==> src/rtl/core_interrupt_unit_mc_pkg.sv <==
// Shared constants and types for the multi-channel core interrupt unit.
package core_interrupt_unit_mc_pkg;

    localparam logic TRUE  = 1'b1;
    localparam logic FALSE = 1'b0;

    // Default parameter values for the interrupt unit and its channel slices
    localparam int unsigned DefaultNumCh      = 4;
    localparam int unsigned DefaultIdW        = 4;
    localparam int unsigned DefaultSyncStages = 2;

    // Core-facing request state: idle or presenting a request to the core
    typedef enum logic {
        KiuIdle    = 1'b0,
        KiuPresent = 1'b1
    } kiu_state_e;

endpackage

==> src/rtl/core_interrupt_unit_mc_kiu_channel_capture.sv <==
// One EIC channel: synchroniser, rising-edge detect, pending bit, captured ID
// and a registered overrun pulse.
module kiu_channel_capture
    import core_interrupt_unit_mc_pkg::*;
#(
    parameter int unsigned ID_W        = DefaultIdW,
    parameter int unsigned SYNC_STAGES = DefaultSyncStages
) (
    input  logic            Sys_Clock,
    input  logic            Sys_Reset,
    input  logic            req_raw,
    input  logic [ID_W-1:0] id_raw,
    input  logic            clear,
    output logic            pending,
    output logic [ID_W-1:0] id,
    output logic            overrun
);

    logic [SYNC_STAGES-1:0] sync_q;
    logic                   last_q;
    logic                   pending_q;
    logic [ID_W-1:0]        id_q;
    logic                   overrun_q;

    logic sync_out;
    logic new_edge;

    assign sync_out = sync_q[SYNC_STAGES-1];
    assign new_edge = sync_out & ~last_q;

    // Synchronise the raw request, detect rising edges and track the pending interrupt
    always_ff @(posedge Sys_Clock or negedge Sys_Reset) begin
        if (!Sys_Reset) begin
            sync_q    <= '0;
            last_q    <= FALSE;
            pending_q <= FALSE;
            id_q      <= '0;
            overrun_q <= FALSE;
        end else begin
            sync_q    <= {sync_q[SYNC_STAGES-2:0], req_raw};
            last_q    <= sync_out;
            // A new edge landing on the load cycle simply re-arms pending; not an overrun
            overrun_q <= new_edge & pending_q & ~clear;
            if (new_edge) begin
                pending_q <= TRUE;
                id_q      <= id_raw;
            end else if (clear) begin
                pending_q <= FALSE;
            end
        end
    end

    assign pending = pending_q;
    assign id      = id_q;
    assign overrun = overrun_q;

endmodule

==> src/rtl/core_interrupt_unit_mc.sv <==
// Multi-channel core interrupt unit: captures EIC requests per channel,
// arbitrates by fixed priority (lowest index wins) and hands one request at a
// time to the core, returning a toggle acknowledge on acceptance.
module core_interrupt_unit_mc
    import core_interrupt_unit_mc_pkg::*;
#(
    parameter int unsigned NUM_CH      = DefaultNumCh,
    parameter int unsigned ID_W        = DefaultIdW,
    parameter int unsigned SYNC_STAGES = DefaultSyncStages,
    localparam int unsigned CH_W       = (NUM_CH > 1) ? $clog2(NUM_CH) : 1
) (
    input  logic                   Sys_Clock,
    input  logic                   Sys_Reset,
    input  logic [NUM_CH-1:0]      EIC_I_Req,
    input  logic [NUM_CH*ID_W-1:0] EIC_I_Id,
    output logic [NUM_CH-1:0]      EIC_I_Ack,
    input  logic [NUM_CH-1:0]      Int_Mask,
    input  logic                   S_Mode_IF,
    output logic                   KIU_I_Req,
    output logic [ID_W-1:0]        KIU_I_Id,
    output logic [CH_W-1:0]        KIU_I_Ch,
    output logic [NUM_CH-1:0]      KIU_Overrun
);

    logic [NUM_CH-1:0] pending;
    logic [NUM_CH-1:0] eligible;
    logic [NUM_CH-1:0] clear;
    logic [ID_W-1:0]   cap_id [NUM_CH];

    logic              win_valid;
    logic [CH_W-1:0]   win_ch;
    logic [ID_W-1:0]   win_id;

    kiu_state_e        state_q;
    logic              req_q;
    logic [ID_W-1:0]   id_q;
    logic [CH_W-1:0]   ch_q;
    logic [NUM_CH-1:0] ack_q;

    for (genvar c = 0; c < NUM_CH; c++) begin : g_ch
        kiu_channel_capture #(
            .ID_W        (ID_W),
            .SYNC_STAGES (SYNC_STAGES)
        ) u_capture (
            .Sys_Clock (Sys_Clock),
            .Sys_Reset (Sys_Reset),
            .req_raw   (EIC_I_Req[c]),
            .id_raw    (EIC_I_Id[c*ID_W +: ID_W]),
            .clear     (clear[c]),
            .pending   (pending[c]),
            .id        (cap_id[c]),
            .overrun   (KIU_Overrun[c])
        );
    end

    assign eligible = pending & ~Int_Mask;

    // Fixed-priority pick: scanning downwards leaves the lowest eligible channel
    always_comb begin
        win_valid = FALSE;
        win_ch    = '0;
        win_id    = '0;
        for (int c = int'(NUM_CH) - 1; c >= 0; c--) begin
            if (eligible[c]) begin
                win_valid = TRUE;
                win_ch    = CH_W'(c);
                win_id    = cap_id[c];
            end
        end
    end

    // Clear the winner's pending bit on the cycle it is loaded towards the core
    always_comb begin
        clear = '0;
        for (int c = 0; c < int'(NUM_CH); c++) begin
            clear[c] = (state_q == KiuIdle) && win_valid && (win_ch == CH_W'(c));
        end
    end

    // Present/accept FSM with registered core-facing outputs and ack toggles
    always_ff @(posedge Sys_Clock or negedge Sys_Reset) begin
        if (!Sys_Reset) begin
            state_q <= KiuIdle;
            req_q   <= FALSE;
            id_q    <= '0;
            ch_q    <= '0;
            ack_q   <= '0;
        end else begin
            unique case (state_q)
                KiuIdle: begin
                    if (win_valid) begin
                        req_q   <= TRUE;
                        id_q    <= win_id;
                        ch_q    <= win_ch;
                        state_q <= KiuPresent;
                    end
                end
                KiuPresent: begin
                    // Held while the IF stage is in supervisor mode
                    if (!S_Mode_IF) begin
                        req_q   <= FALSE;
                        state_q <= KiuIdle;
                        for (int c = 0; c < int'(NUM_CH); c++) begin
                            if (ch_q == CH_W'(c)) begin
                                ack_q[c] <= ~ack_q[c];
                            end
                        end
                    end
                end
            endcase
        end
    end

    assign KIU_I_Req = req_q;
    assign KIU_I_Id  = id_q;
    assign KIU_I_Ch  = ch_q;
    assign EIC_I_Ack = ack_q;

endmodule

==> config.mk <==
export PLATFORM = asap7
export DESIGN_NAME = core_interrupt_unit_mc
export DESIGN_NICKNAME = d
export VERILOG_FILES = /design/src/rtl/core_interrupt_unit_mc_pkg.sv /design/src/rtl/core_interrupt_unit_mc_kiu_channel_capture.sv /design/src/rtl/core_interrupt_unit_mc.sv
export SDC_FILE = /design/constraint.sdc
export NUM_CORES = 1
export LEC_CHECK = 0
export BUFFER_PORTS_ARGS = -buffer_cell BUFx4_ASAP7_75t_R
export CAP_MARGIN = 5
export CORE_MARGIN = 0.75
export CORE_UTILIZATION = 30
export CORNER = TC
export CTS_BUF_LIST = BUFx4_ASAP7_75t_R BUFx8_ASAP7_75t_R
export DETAILED_ROUTE_END_ITERATION = 16
export GPL_TIMING_DRIVEN = 0
export PLACE_DENSITY_LB_ADDON = 0.12
export SLEW_MARGIN = 10
export SYNTH_ARGS = -nofsm -noshare
export SYNTH_HDL_FRONTEND = slang
export SYNTH_SLANG_ARGS = --single-unit
export TNS_END_PERCENT = 5
==> constraint.sdc <==
# times in ps, capacitances in fF
create_clock -name Sys_Clock -period 360 [get_ports Sys_Clock]
set_clock_uncertainty 15 [all_clocks]
set_input_delay 36 -clock Sys_Clock [delete_from_list [all_inputs] [get_ports Sys_Clock]]
set_output_delay 36 -clock Sys_Clock [all_outputs]
set_load 2 [all_outputs]
==> After elaboration in Yosys (flattened, before gate mapping) <==
Cells that the tools add are included.
{ "op_classes": {"bitwise_logic": 28, "mux": 26, "n_reduce_logical": 17, "n_eq_ne": 8} }
{ "op_table": {"columns": ["cell", "n"], "rows": [
  ["1-bit 2-to-1 mux", 16],
  ["4-bit 2-to-1 mux", 4],
  ["1-bit inverter", 14],
  ["1-bit AND", 12],
  ["3-bit AND reduction", 4],
  ["2-bit equality test (second input constant)", 4],
  ["2-bit 2-to-1 mux", 4],
  ["2-bit nonzero test", 4],
  ["1-bit logical AND", 5],
  ["4-bit AND", 1],
  ["2-bit by 1-bit equality test with 1-bit output (second input constant)", 2],
  ["2-bit logical NOT", 2],
  ["2-bit != test (second input constant)", 2],
  ["4-bit inverter", 1],
  ["1-bit case mux with 2 select lines", 2],
  ["2-bit AND reduction", 2]
]} }
{ "word_totals": {"in_bits": 27, "register_bits": 48, "word_cells": 107} }

==> Depth between registers and ports, before layout <==
Gate-level depths: netlist (run 1).
{ "depth": {"word_depth": 10, "depth_mapped": 5} }

==> By module <==
From an unflattened synthesis (run 1), not the netlist that was laid out.
{ "hier_totals": {"cells_unflattened": 202, "hier_area_um2": 31.551} }
{ "by_module_without_submodules": {"columns": ["module", "cells_per_inst", "area_each_um2", "n_inst"], "rows": [
  ["kiu_channel_capture", 30, 5.088, 4],
  ["core_interrupt_unit_mc", 82, 11.197, 1]
]} }

==> Least setup slack after synthesis (run 1) <==
Ideal clock, no wire load.
{ "synth_path": {"path_type": "reg-to-reg", "from": "register g_ch[2].u_capture.pending_q", "to": "register id_q[3], in the netlist KIU_I_Id[3]", "t_arrival_ps": 177.9, "n_path_buf": 0, "setup_slack_ps": 139.6, "setup_ps": 27.5, "required_ps": 317.5, "period_less_slack_ps": 220.4, "stages_incl_launch_ff": 5, "path_cell_list": "DFFASRHQNx1 NOR2x1 OR4x1 AO221x1 AOI22x1"} }
{ "synth_via": {"elab_chain_len": 5} }
{ "synth_lines": {"columns": ["element", "line", "source"], "rows": [
  ["start: declaration", "core_interrupt_unit_mc_kiu_channel_capture.sv:21", "logic pending_q;"],
  ["start signal: assignment", "core_interrupt_unit_mc_kiu_channel_capture.sv:36", "pending_q <= FALSE;"],
  ["start signal: assignment", "core_interrupt_unit_mc_kiu_channel_capture.sv:45", "pending_q <= TRUE;"],
  ["start signal: assignment", "core_interrupt_unit_mc_kiu_channel_capture.sv:48", "pending_q <= FALSE;"],
  ["4-bit AND *", "core_interrupt_unit_mc.sv:56", "assign eligible = pending & ~Int_Mask;"],
  ["1-bit 2-to-1 mux (3 in a row)", "core_interrupt_unit_mc.sv:64", "if (eligible[c]) begin"],
  ["2-bit AND reduction (no line)", null, null],
  ["end signal: assignment", "core_interrupt_unit_mc.sv:93", "id_q <= win_id;"],
  ["end: declaration", "core_interrupt_unit_mc.sv:36", "logic [ID_W-1:0] id_q;"]
]} }
Every way passes the cells marked *; elsewhere a longest branch is shown, timed or not.
A chain may end at the register's enable or synchronous reset.

==> Worst setup path in the final report (run 1) <==
{ "layout_path": {"from": "register ch_q[0], in the netlist KIU_I_Ch[0]", "to": "output KIU_I_Ch[0]"} }
{ "layout_lines": {"columns": ["element", "line", "source"], "rows": [
  ["start: declaration", "core_interrupt_unit_mc.sv:37", "logic [CH_W-1:0] ch_q;"],
  ["start signal: assignment", "core_interrupt_unit_mc.sv:94", "ch_q <= win_ch;"],
  ["end: declaration", "core_interrupt_unit_mc.sv:21", "output logic [CH_W-1:0] KIU_I_Ch,"]
]} }
No word-level cell between the ends.

==> results of run 1 <==
==> kinds of logic (layout without fill, tap and decap cells) <==
kind of cell / after synthesis / count (layout) / share of synthesized area (%)
other: 1 / 48 / 0.1468
buffers and inverters: 35 / 114 / 5.969
xor gates and xnor gates: 4 / 4 / 2.153
DFF: 48 / 48 / 61.06
and+or+nand+nor: 47 / 47 / 14.29
AOI/OAI and AO/OA: 44 / 44 / 16.39
==> placed cells by master, fill, tap and decap left out <==
master	synthesis	final
AO21x1	11	11
OR2x2	5	5
NOR3x1	1	1
NAND2x1	13	13
BUFx6f	1	1
AO21x2	1	1
OA21x2	17	17
AO221x1	4	4
NOR2x1	15	15
OR4x1	5	5
AOI21x1	1	1
BUFx2	5	36
OA22x2	1	1
DFFASRHQNx1	48	48
BUFx4	0	46
TIEHIx1	1	48
OAI21x1	1	1
INVx3	0	2
AOI22x1	4	4
AND2x2	3	3
INVx1	29	29
XNOR2x2	4	4
OA211x2	1	1
AND3x1	5	5
OAI22x1	2	2
AO22x1	1	1
==> worst max-delay path by stage <==
stage,endpoint,startpoint,slack [ps],cells past startpoint
6_report,KIU_I_Ch[0],KIU_I_Ch[0]$_DFFE_PN0P_,126,2
5_1_grt,KIU_I_Ch[0],KIU_I_Ch[0]$_DFFE_PN0P_,119,2
4_1_cts,KIU_I_Ch[0],KIU_I_Ch[0]$_DFFE_PN0P_,124,2
3_5_place_dp,KIU_I_Id[2]$_DFFE_PN0P_,g_ch[2].u_capture.pending$_DFFE_PN0P_,128,4
3_3_place_gp,KIU_I_Id[1]$_DFFE_PN0P_,g_ch[2].u_capture.pending$_DFFE_PN0P_,129,4
2_1_floorplan,KIU_I_Id[3]$_DFFE_PN0P_,g_ch[2].u_capture.pending$_DFFE_PN0P_,140,4
==> per-stage QoR <==
step | setup WS (ps) | util (%) | cell area [µm²]
6_report | 125.7 | 42.51 | 41.06
5_1_grt | 119.1 | 42.51 | 41.06
4_1_cts | 124.0 | 42.13 | 40.69
3_5_place_dp | 128.0 | 39.49 | 38.14
3_3_place_gp | 128.7 | 39.49 | 38.14
2_1_floorplan | 139.6 | - | 31.86
==> power by group through the flow <==
stage | Sequential (µW) | Combinational (µW) | Clock (µW)
floorplan | 190 | 84.1 | 0
global placement | 193 | 128 | 0
detailed placement | 193 | 129 | 0
CTS | 189 | 134 | 79.9
global route | 190 | 141 | 84.4
finish | 188 | 133 | 78.2
==> layer usage <==
| metal | track usage, % | wire length [µm] | up-vias | part of all wire [%] |
|---|---|---|---|---|
| M1 | - | - | 780 | - |
| M6 | 0 | 0 | 0 | 0 |
| M7 | 0 | 0 | - | 0 |
| M4 | 1.925 | 31 | 24 | 6.0 |
| M2 | 11.45 | 222 | 1082 | 43 |
| M5 | 1.591 | 18 | 0 | 3.5 |
| M3 | 9.917 | 247 | 81 | 48 |
==> synthesized netlist by cell type, types with 2 or more instances <==
master	count
AO221x1	4
AND3x1	5
NAND2x1	13
BUFx2	5
OA21x2	17
AO21x1	11
XNOR2x2	4
NOR2x1	15
OR4x1	5
AOI22x1	4
OR2x2	5
DFFASRHQNx1	48
AND2x2	3
OAI22x1	2
INVx1	29
==> sequential cells by signal, summed over array words and instances (netlist names) <==
name,flops
g_ch.u_capture.id,16
g_ch.u_capture.pending,4
g_ch.u_capture.last_q,4
EIC_I_Ack,4
KIU_I_Req,1
g_ch.u_capture.overrun,4
g_ch.u_capture.sync_q,8
KIU_I_Id,4
KIU_I_Ch,2
state_q,1
==> area by class of cell <==
type,instances,area share [%]
inverter,29,3.089
timing repair buffer,72,15.70
tap,72,5.114
buffer,6,1.243
tie,48,5.114
clock buffer,5,1.243
multi-input combinational,95,23.83
sequential,48,44.32
clock inverter,2,0.3551
==> worst reg2reg max path: cells and delay by family (launching register included) <==
family / cells / stage delay [ps]
AOI/OAI and AO/OA: 2 / 48
and+or+nand+nor: 2 / 73
DFF: 1 / 75
==> out/metrics.yaml, run 1 <==
floorplan:
  floorplan.initialDensity_pct: 30.86
  coreArea_um2: 96.58
  dieHeight_um: 11.47
  placementRows: 36
  dieArea_um2: 131.5
  die_w_um: 11.47
  ios: 42
grt:
  grt_max_degree: 49
  overflow: 0
  grt_usage_pct: 5.076
  grt_pass1_vias: 1937
  grt_pass1_wl_um: 869
sta:
  min_period_over_period_pct: 65.09
  hold_ws_ps: 4.181
  setup_tns_ps: 0
  slew_viol_final: 0
  fin_crit_ps: 234.3
  tightest_slew_ps: 118.4
  slew_headroom_pct: 63.01
  setup_violations: 0
  rsz0062_at_grt: "false"
  finalHoldViolations: 0
  max_freq_mhz: 4267
worst_hold_path:
  hold_depth: 3
  min_to: "g_ch[0].u_capture.id[2]$_DFFE_PN0P_"
  worstHoldStart: "EIC_I_Id[2]"
  hp-class: "input pin to flip-flop"
clocking:
  cts_tree: "built"
  post_cts_resized: 0
  clock-sinks: 48
  cts-root-buf: "BUFx4"
  clkLatencyLatePin_ps: 58
  path_clk_slew_ps: 27
  postCtsSetupBuffers: 0
  cts_buffers: 5
  clockBufferDepth: 2
  cts_max_level: 2
  cts_hold_buffers: 26
worst_setup_path:
  arrival_ps: 183
  crit_family: "flip-flops"
  crit_required_ps: 309
  cpPeakStageDelay_ps: 73
  reg2reg_to: "KIU_I_Id[3]$_DFFE_PN0P_"
  setup.worst_path.end_class: "primary output"
  r2r_slack_ps: 131
  reg2regPathDepth: 4
  rr_startpoint: "g_ch[2].u_capture.pending$_DFFE_PN0P_"
  cp-start-kind: "flip-flop"
  crit_fanout: 4
  cp_cell_sequence: "INVx1 -> BUFx4"
  slowest_stage: "DFFASRHQNx1"
  worst-path-buf-inv: 2
  crit_type: "flip-flop to primary output"
final_layout:
  fin_cells: 377
  regArea_um2: 18.20
  fill_cells: 511
  area_growth_pct: 37.77
  diodes: 0
  drive_above_1_share_pct: 38.36
  nets: 332
  multi_input_area_um2: 9.783
routing:
  drtIter0Drc: 23
  drtAntennaViolNets: 0
  detail_route.vias_per_cell: 5.218
  firstDrtPassIters: 2
  wl_per_cell_um: 1.379
  vias: 1967
  drc: 0
  wl_um: 520
yosys:
  yosys.area.top_type: "DFFASRHQNx1"
  ys_seq_area_share_pct: 61.06
  ys.flop_type: "DFFASRHQNx1"
  async_flop_share_pct: 100.0
  yosys_warnings: 1
  synthCells: 179
  syn-cell-area_um2: 29.80
  ys_top_cells_by_area: "DFFASRHQNx1, OA21x2, NOR2x1"
  synth-seq-cells: 48
  yosysUniqueCellTypes: 24
  synth_top_cell_area_share_pct: 61.06
  syn_avg_cell_area_um2: 0.1665
placed_design:
  io_buffer_count: 41
  dp.cells: 339
  gp_congestion: 0.5392
  hpwlAfterDp_um: 371
power:
  peakVddDrop_v: 0.003590
  p_seq_share_pct: 47.1
  p_sw_uw: 127.5
  clkPwrFrac_pct: 19.6
  switching_share_pct: 31.90
  power.density_nw_per_um2: 9734
  comb_power_share_pct: 33.3
  p_leak_uw: 0.02562
  totalPowerFinal_uw: 399.7
  p_int_uw: 272.1
outcome:
  status: "finished clean"
flow_run:
  max_cap_violations: 0
(Power assumes the default switching activity.)
==> run 2, diff against run 1 <==
clock period = 194 ps   (was 360 ps; I/O delays follow)
==> run 2 against run 1 <==
The run now ends with negative setup slack unresolved. Via count is 3.7% higher. Routed wire length stayed put. Global-route usage is 0.12 points higher. Critical path depth is 2 higher. Sequential share of layout area is 2.4 points lower. Register-to-register slack worse by 170 ps. Clock power is 120% higher. Core utilization is 2.4 points higher. Count of clock-buffer cells in the layout is 3 higher. Non-clock buffer count is 21 higher. Combinational power is 100% higher. Cell area is 5.7% higher. Highest routed layer unchanged.
==> out/metrics.yaml, run 2 (synthesis gave the netlist of run 1 again) <==
sta:
  setup_violations: 25  # +25
  slew_viol_final: 0  # unchanged
  min_period_over_period_pct: 118.9
  finalHoldViolations: 0  # unchanged
  hold_ws_ps: 3.390  # -0.7916 ps
  slew_headroom_pct: 31.22  # -32 points
  fin_ws_ps: -36.61  # -162.3 ps
  fin_crit_ps: 230.6
  rsz0062_at_grt: "true"
  tightest_slew_ps: 220.1  # +101.7 ps
  max_freq_mhz: 4336
  setup_tns_ps: -349.5  # -349.5 ps
grt:
  grt_pass1_vias: 2045  # +5.6%
  grt_pass1_wl_um: 885  # +1.8%
  globalRoutem3Util_pct: 10.38  # +0.46 points
  overflow: 0  # unchanged
  m2_usage_pct: 10.71  # -0.74 points
  grt_usage_pct: 5.191  # +0.12 points
  use_m4_pct: 2.075  # +0.15 points
  busiest_layer: "M2"
  grt_max_degree: 49  # unchanged
worst_setup_path:
  crit_fanout: 5  # +1
  rr_startpoint: "g_ch[2].u_capture.pending$_DFFE_PN0P_"
  cpPeakStageDelay_ps: 75  # +2 ps
  slowest_stage: "DFFASRHQNx1"
  reg2reg_to: "KIU_I_Id[2]$_DFFE_PN0P_"
  crit_required_ps: 217  # -92 ps
  r2r_slack_ps: -37  # -167 ps
  cp-start-kind: "flip-flop"
  worstSetupStartpoint: "g_ch[2].u_capture.pending$_DFFE_PN0P_"
  worst-path-buf-inv: 0  # -2
  setup.worst_path.end_class: "flip-flop"
  crit_family: "flip-flops"
  reg2regPathDepth: 4  # unchanged
  cp-endpoint: "KIU_I_Id[2]$_DFFE_PN0P_"
  crit_type: "flip-flop to flip-flop"
  arrival_ps: 254  # +70 ps
  crit_cells: 4  # +2
  cp_cell_sequence: "NOR2x1 -> OR4x1 -> AO221x1 -> AOI22x1"
floorplan:
  dieHeight_um: 11.47  # unchanged
  floorplan.initialDensity_pct: 30.86  # unchanged
  ios: 42  # unchanged
  dieArea_um2: 131.5  # unchanged
  die_w_um: 11.47  # unchanged
  coreArea_um2: 96.58  # unchanged
  placementRows: 36  # unchanged
clocking:
  cts_buffers: 5  # unchanged
  path_clk_slew_ps: 25  # -2 ps
  cts_max_level: 2  # unchanged
  cts_tree: "built"
  clock-sinks: 48  # unchanged
  cts-root-buf: "BUFx4"
  clkLatencyLatePin_ps: 58  # about the same
  clockBufferDepth: 2  # unchanged
final_layout:
  largest_reg_flops: 16  # unchanged
  fin_area_um2: 43.40  # +5.7%
  area_growth_pct: 45.64
  diodes: 0  # unchanged
  fill_cells: 520  # +1.8%
  drive_above_1_share_pct: 44.04  # +5.7 points
  nets: 353  # +6.3%
  final_cell_mix: "BUFx2, DFFASRHQNx1, TIEHIx1"
  mostFrequentLayoutCell: "BUFx2"
power:
  comb_power_share_pct: 33.9  # +0.6 points
  p_int_uw: 549.4  # +100%
  peakVddDrop_v: 0.005410  # +51%
  totalPowerFinal_uw: 790.3  # +98%
  p_sw_uw: 240.8  # +89%
  switching_share_pct: 30.47  # -1.4 points
  p_seq_share_pct: 44.5  # -2.6 points
  clkPwrFrac_pct: 21.6  # +2.0 points
  p_leak_uw: 0.02863  # +12%
  power.density_nw_per_um2: 18210  # +87%
placed_design:
  dp_slack_ps: -40.99  # -169.0 ps
  gp_congestion: 0.5136  # -4.7%
  io_buffer_count: 41  # unchanged
  hpwlAfterDp_um: 377.9  # +1.9%
  post_dp_cell_area_um2: 38.14  # unchanged
outcome:
  status: "finished with violations"
  violations: "negative setup slack"
worst_hold_path:
  hp-class: "input pin to flip-flop"
routing:
  drtIter0Drc: 38  # +65%
  firstDrtPassIters: 4  # +2
  vias: 2040  # +3.7%
  wl_per_cell_um: 1.303  # -5.5%
  wl_um: 520  # unchanged
  detail_route.vias_per_cell: 5.113  # -2.0%
  drc: 0  # unchanged
  drtAntennaViolNets: 0  # unchanged
flow_run:
  max_cap_violations: 0  # unchanged
==> run 2: changes by cell type in the layout (fill, tap and decap cells not counted) <==
| cell | change |
|---|---|
| BUFx6f | +6 |
| AND3x1 | -1 |
| NAND2x2 | +1 |
| BUFx2 | +16 |
| BUFx3 | +5 |
| BUFx8 | +1 |
| BUFx4f | +9 |
| INVx2 | +3 |
| INVx3 | -2 |
| AND3x2 | +1 |
| BUFx4 | -13 |
| NAND2x1 | -1 |
| INVx1 | -3 |
==> run 2: how the worst min path moves through the flow <==
stage / start / to / slack, ps / cells past startpoint
2_1_floorplan: Sys_Reset / EIC_I_Ack[0]$_DFFE_PN0P_ / -17 / 0
3_3_place_gp: EIC_I_Req[1] / g_ch[1].u_capture.sync_q[0]$_DFF_PN0_ / 17 / 1
3_5_place_dp: EIC_I_Req[1] / g_ch[1].u_capture.sync_q[0]$_DFF_PN0_ / 17 / 1
4_1_cts: EIC_I_Req[1] / g_ch[1].u_capture.sync_q[0]$_DFF_PN0_ / 1 / 4
5_1_grt: EIC_I_Req[0] / g_ch[0].u_capture.sync_q[0]$_DFF_PN0_ / 0.9 / 4
6_report: EIC_I_Req[2] / g_ch[2].u_capture.sync_q[0]$_DFF_PN0_ / 3 / 4
==> run 2: metrics by stage <==
stage	utilization, %	std cells
after floorplan	-	226
after global placement	39.49	339
after detailed placement	39.49	339
after CTS	44.79	398
after global routing	44.94	399
final	44.94	399
==> run 2: what timing repair did <==
action / CTS / global route
setup endpoints to repair: 32 / 36
setup buffers: 1 / 0
hold endpoints to repair: 73 / 1
resized for setup: 28 / 2
hold buffers: 50 / 1
pin swaps: 8 / 7
==> run 2: worst register-to-register path: cells and delay by family, from the launching register on <==
kind            cells  stage delay (ps)
flops               1               75
simple gates        2               72
compound gates      2               51
==> run 2: final cells by class <==
| type | count | area [µm²] | share of cell area, % |
|---|---|---|---|
| buffer | 6 | 0.5686 | 1.310 |
| clock buffer | 8 | 0.8894 | 2.049 |
| inverter | 29 | 1.312 | 3.023 |
| multi-input combinational | 95 | 9.856 | 22.71 |
| sequential | 48 | 18.20 | 41.92 |
| tap | 72 | 2.100 | 4.837 |
| tie | 48 | 2.100 | 4.837 |
| timing repair buffer | 93 | 8.384 | 19.31 |
==> run 2: routing by layer <==
layer	wire, µm	part of all wire [%]	up-vias
M1	-	-	823
M2	197	38	1126
M3	262	50	63
M4	32	6.2	28
M5	27	5.2	0
M6	0	0	0
M7	0	0	-
==> run 2: power groups by stage <==
| stage | clock network [µW] | registers, µW | logic (µW) |
|---|---|---|---|
| 3_3_place_gp | 0 | 358 | 237 |
| 6_report | 171 | 351 | 268 |
| 4_1_cts | 177 | 351 | 270 |
| 5_1_grt | 183 | 356 | 282 |
| 3_5_place_dp | 0 | 358 | 239 |
| 2_1_floorplan | 0 | 352 | 156 |
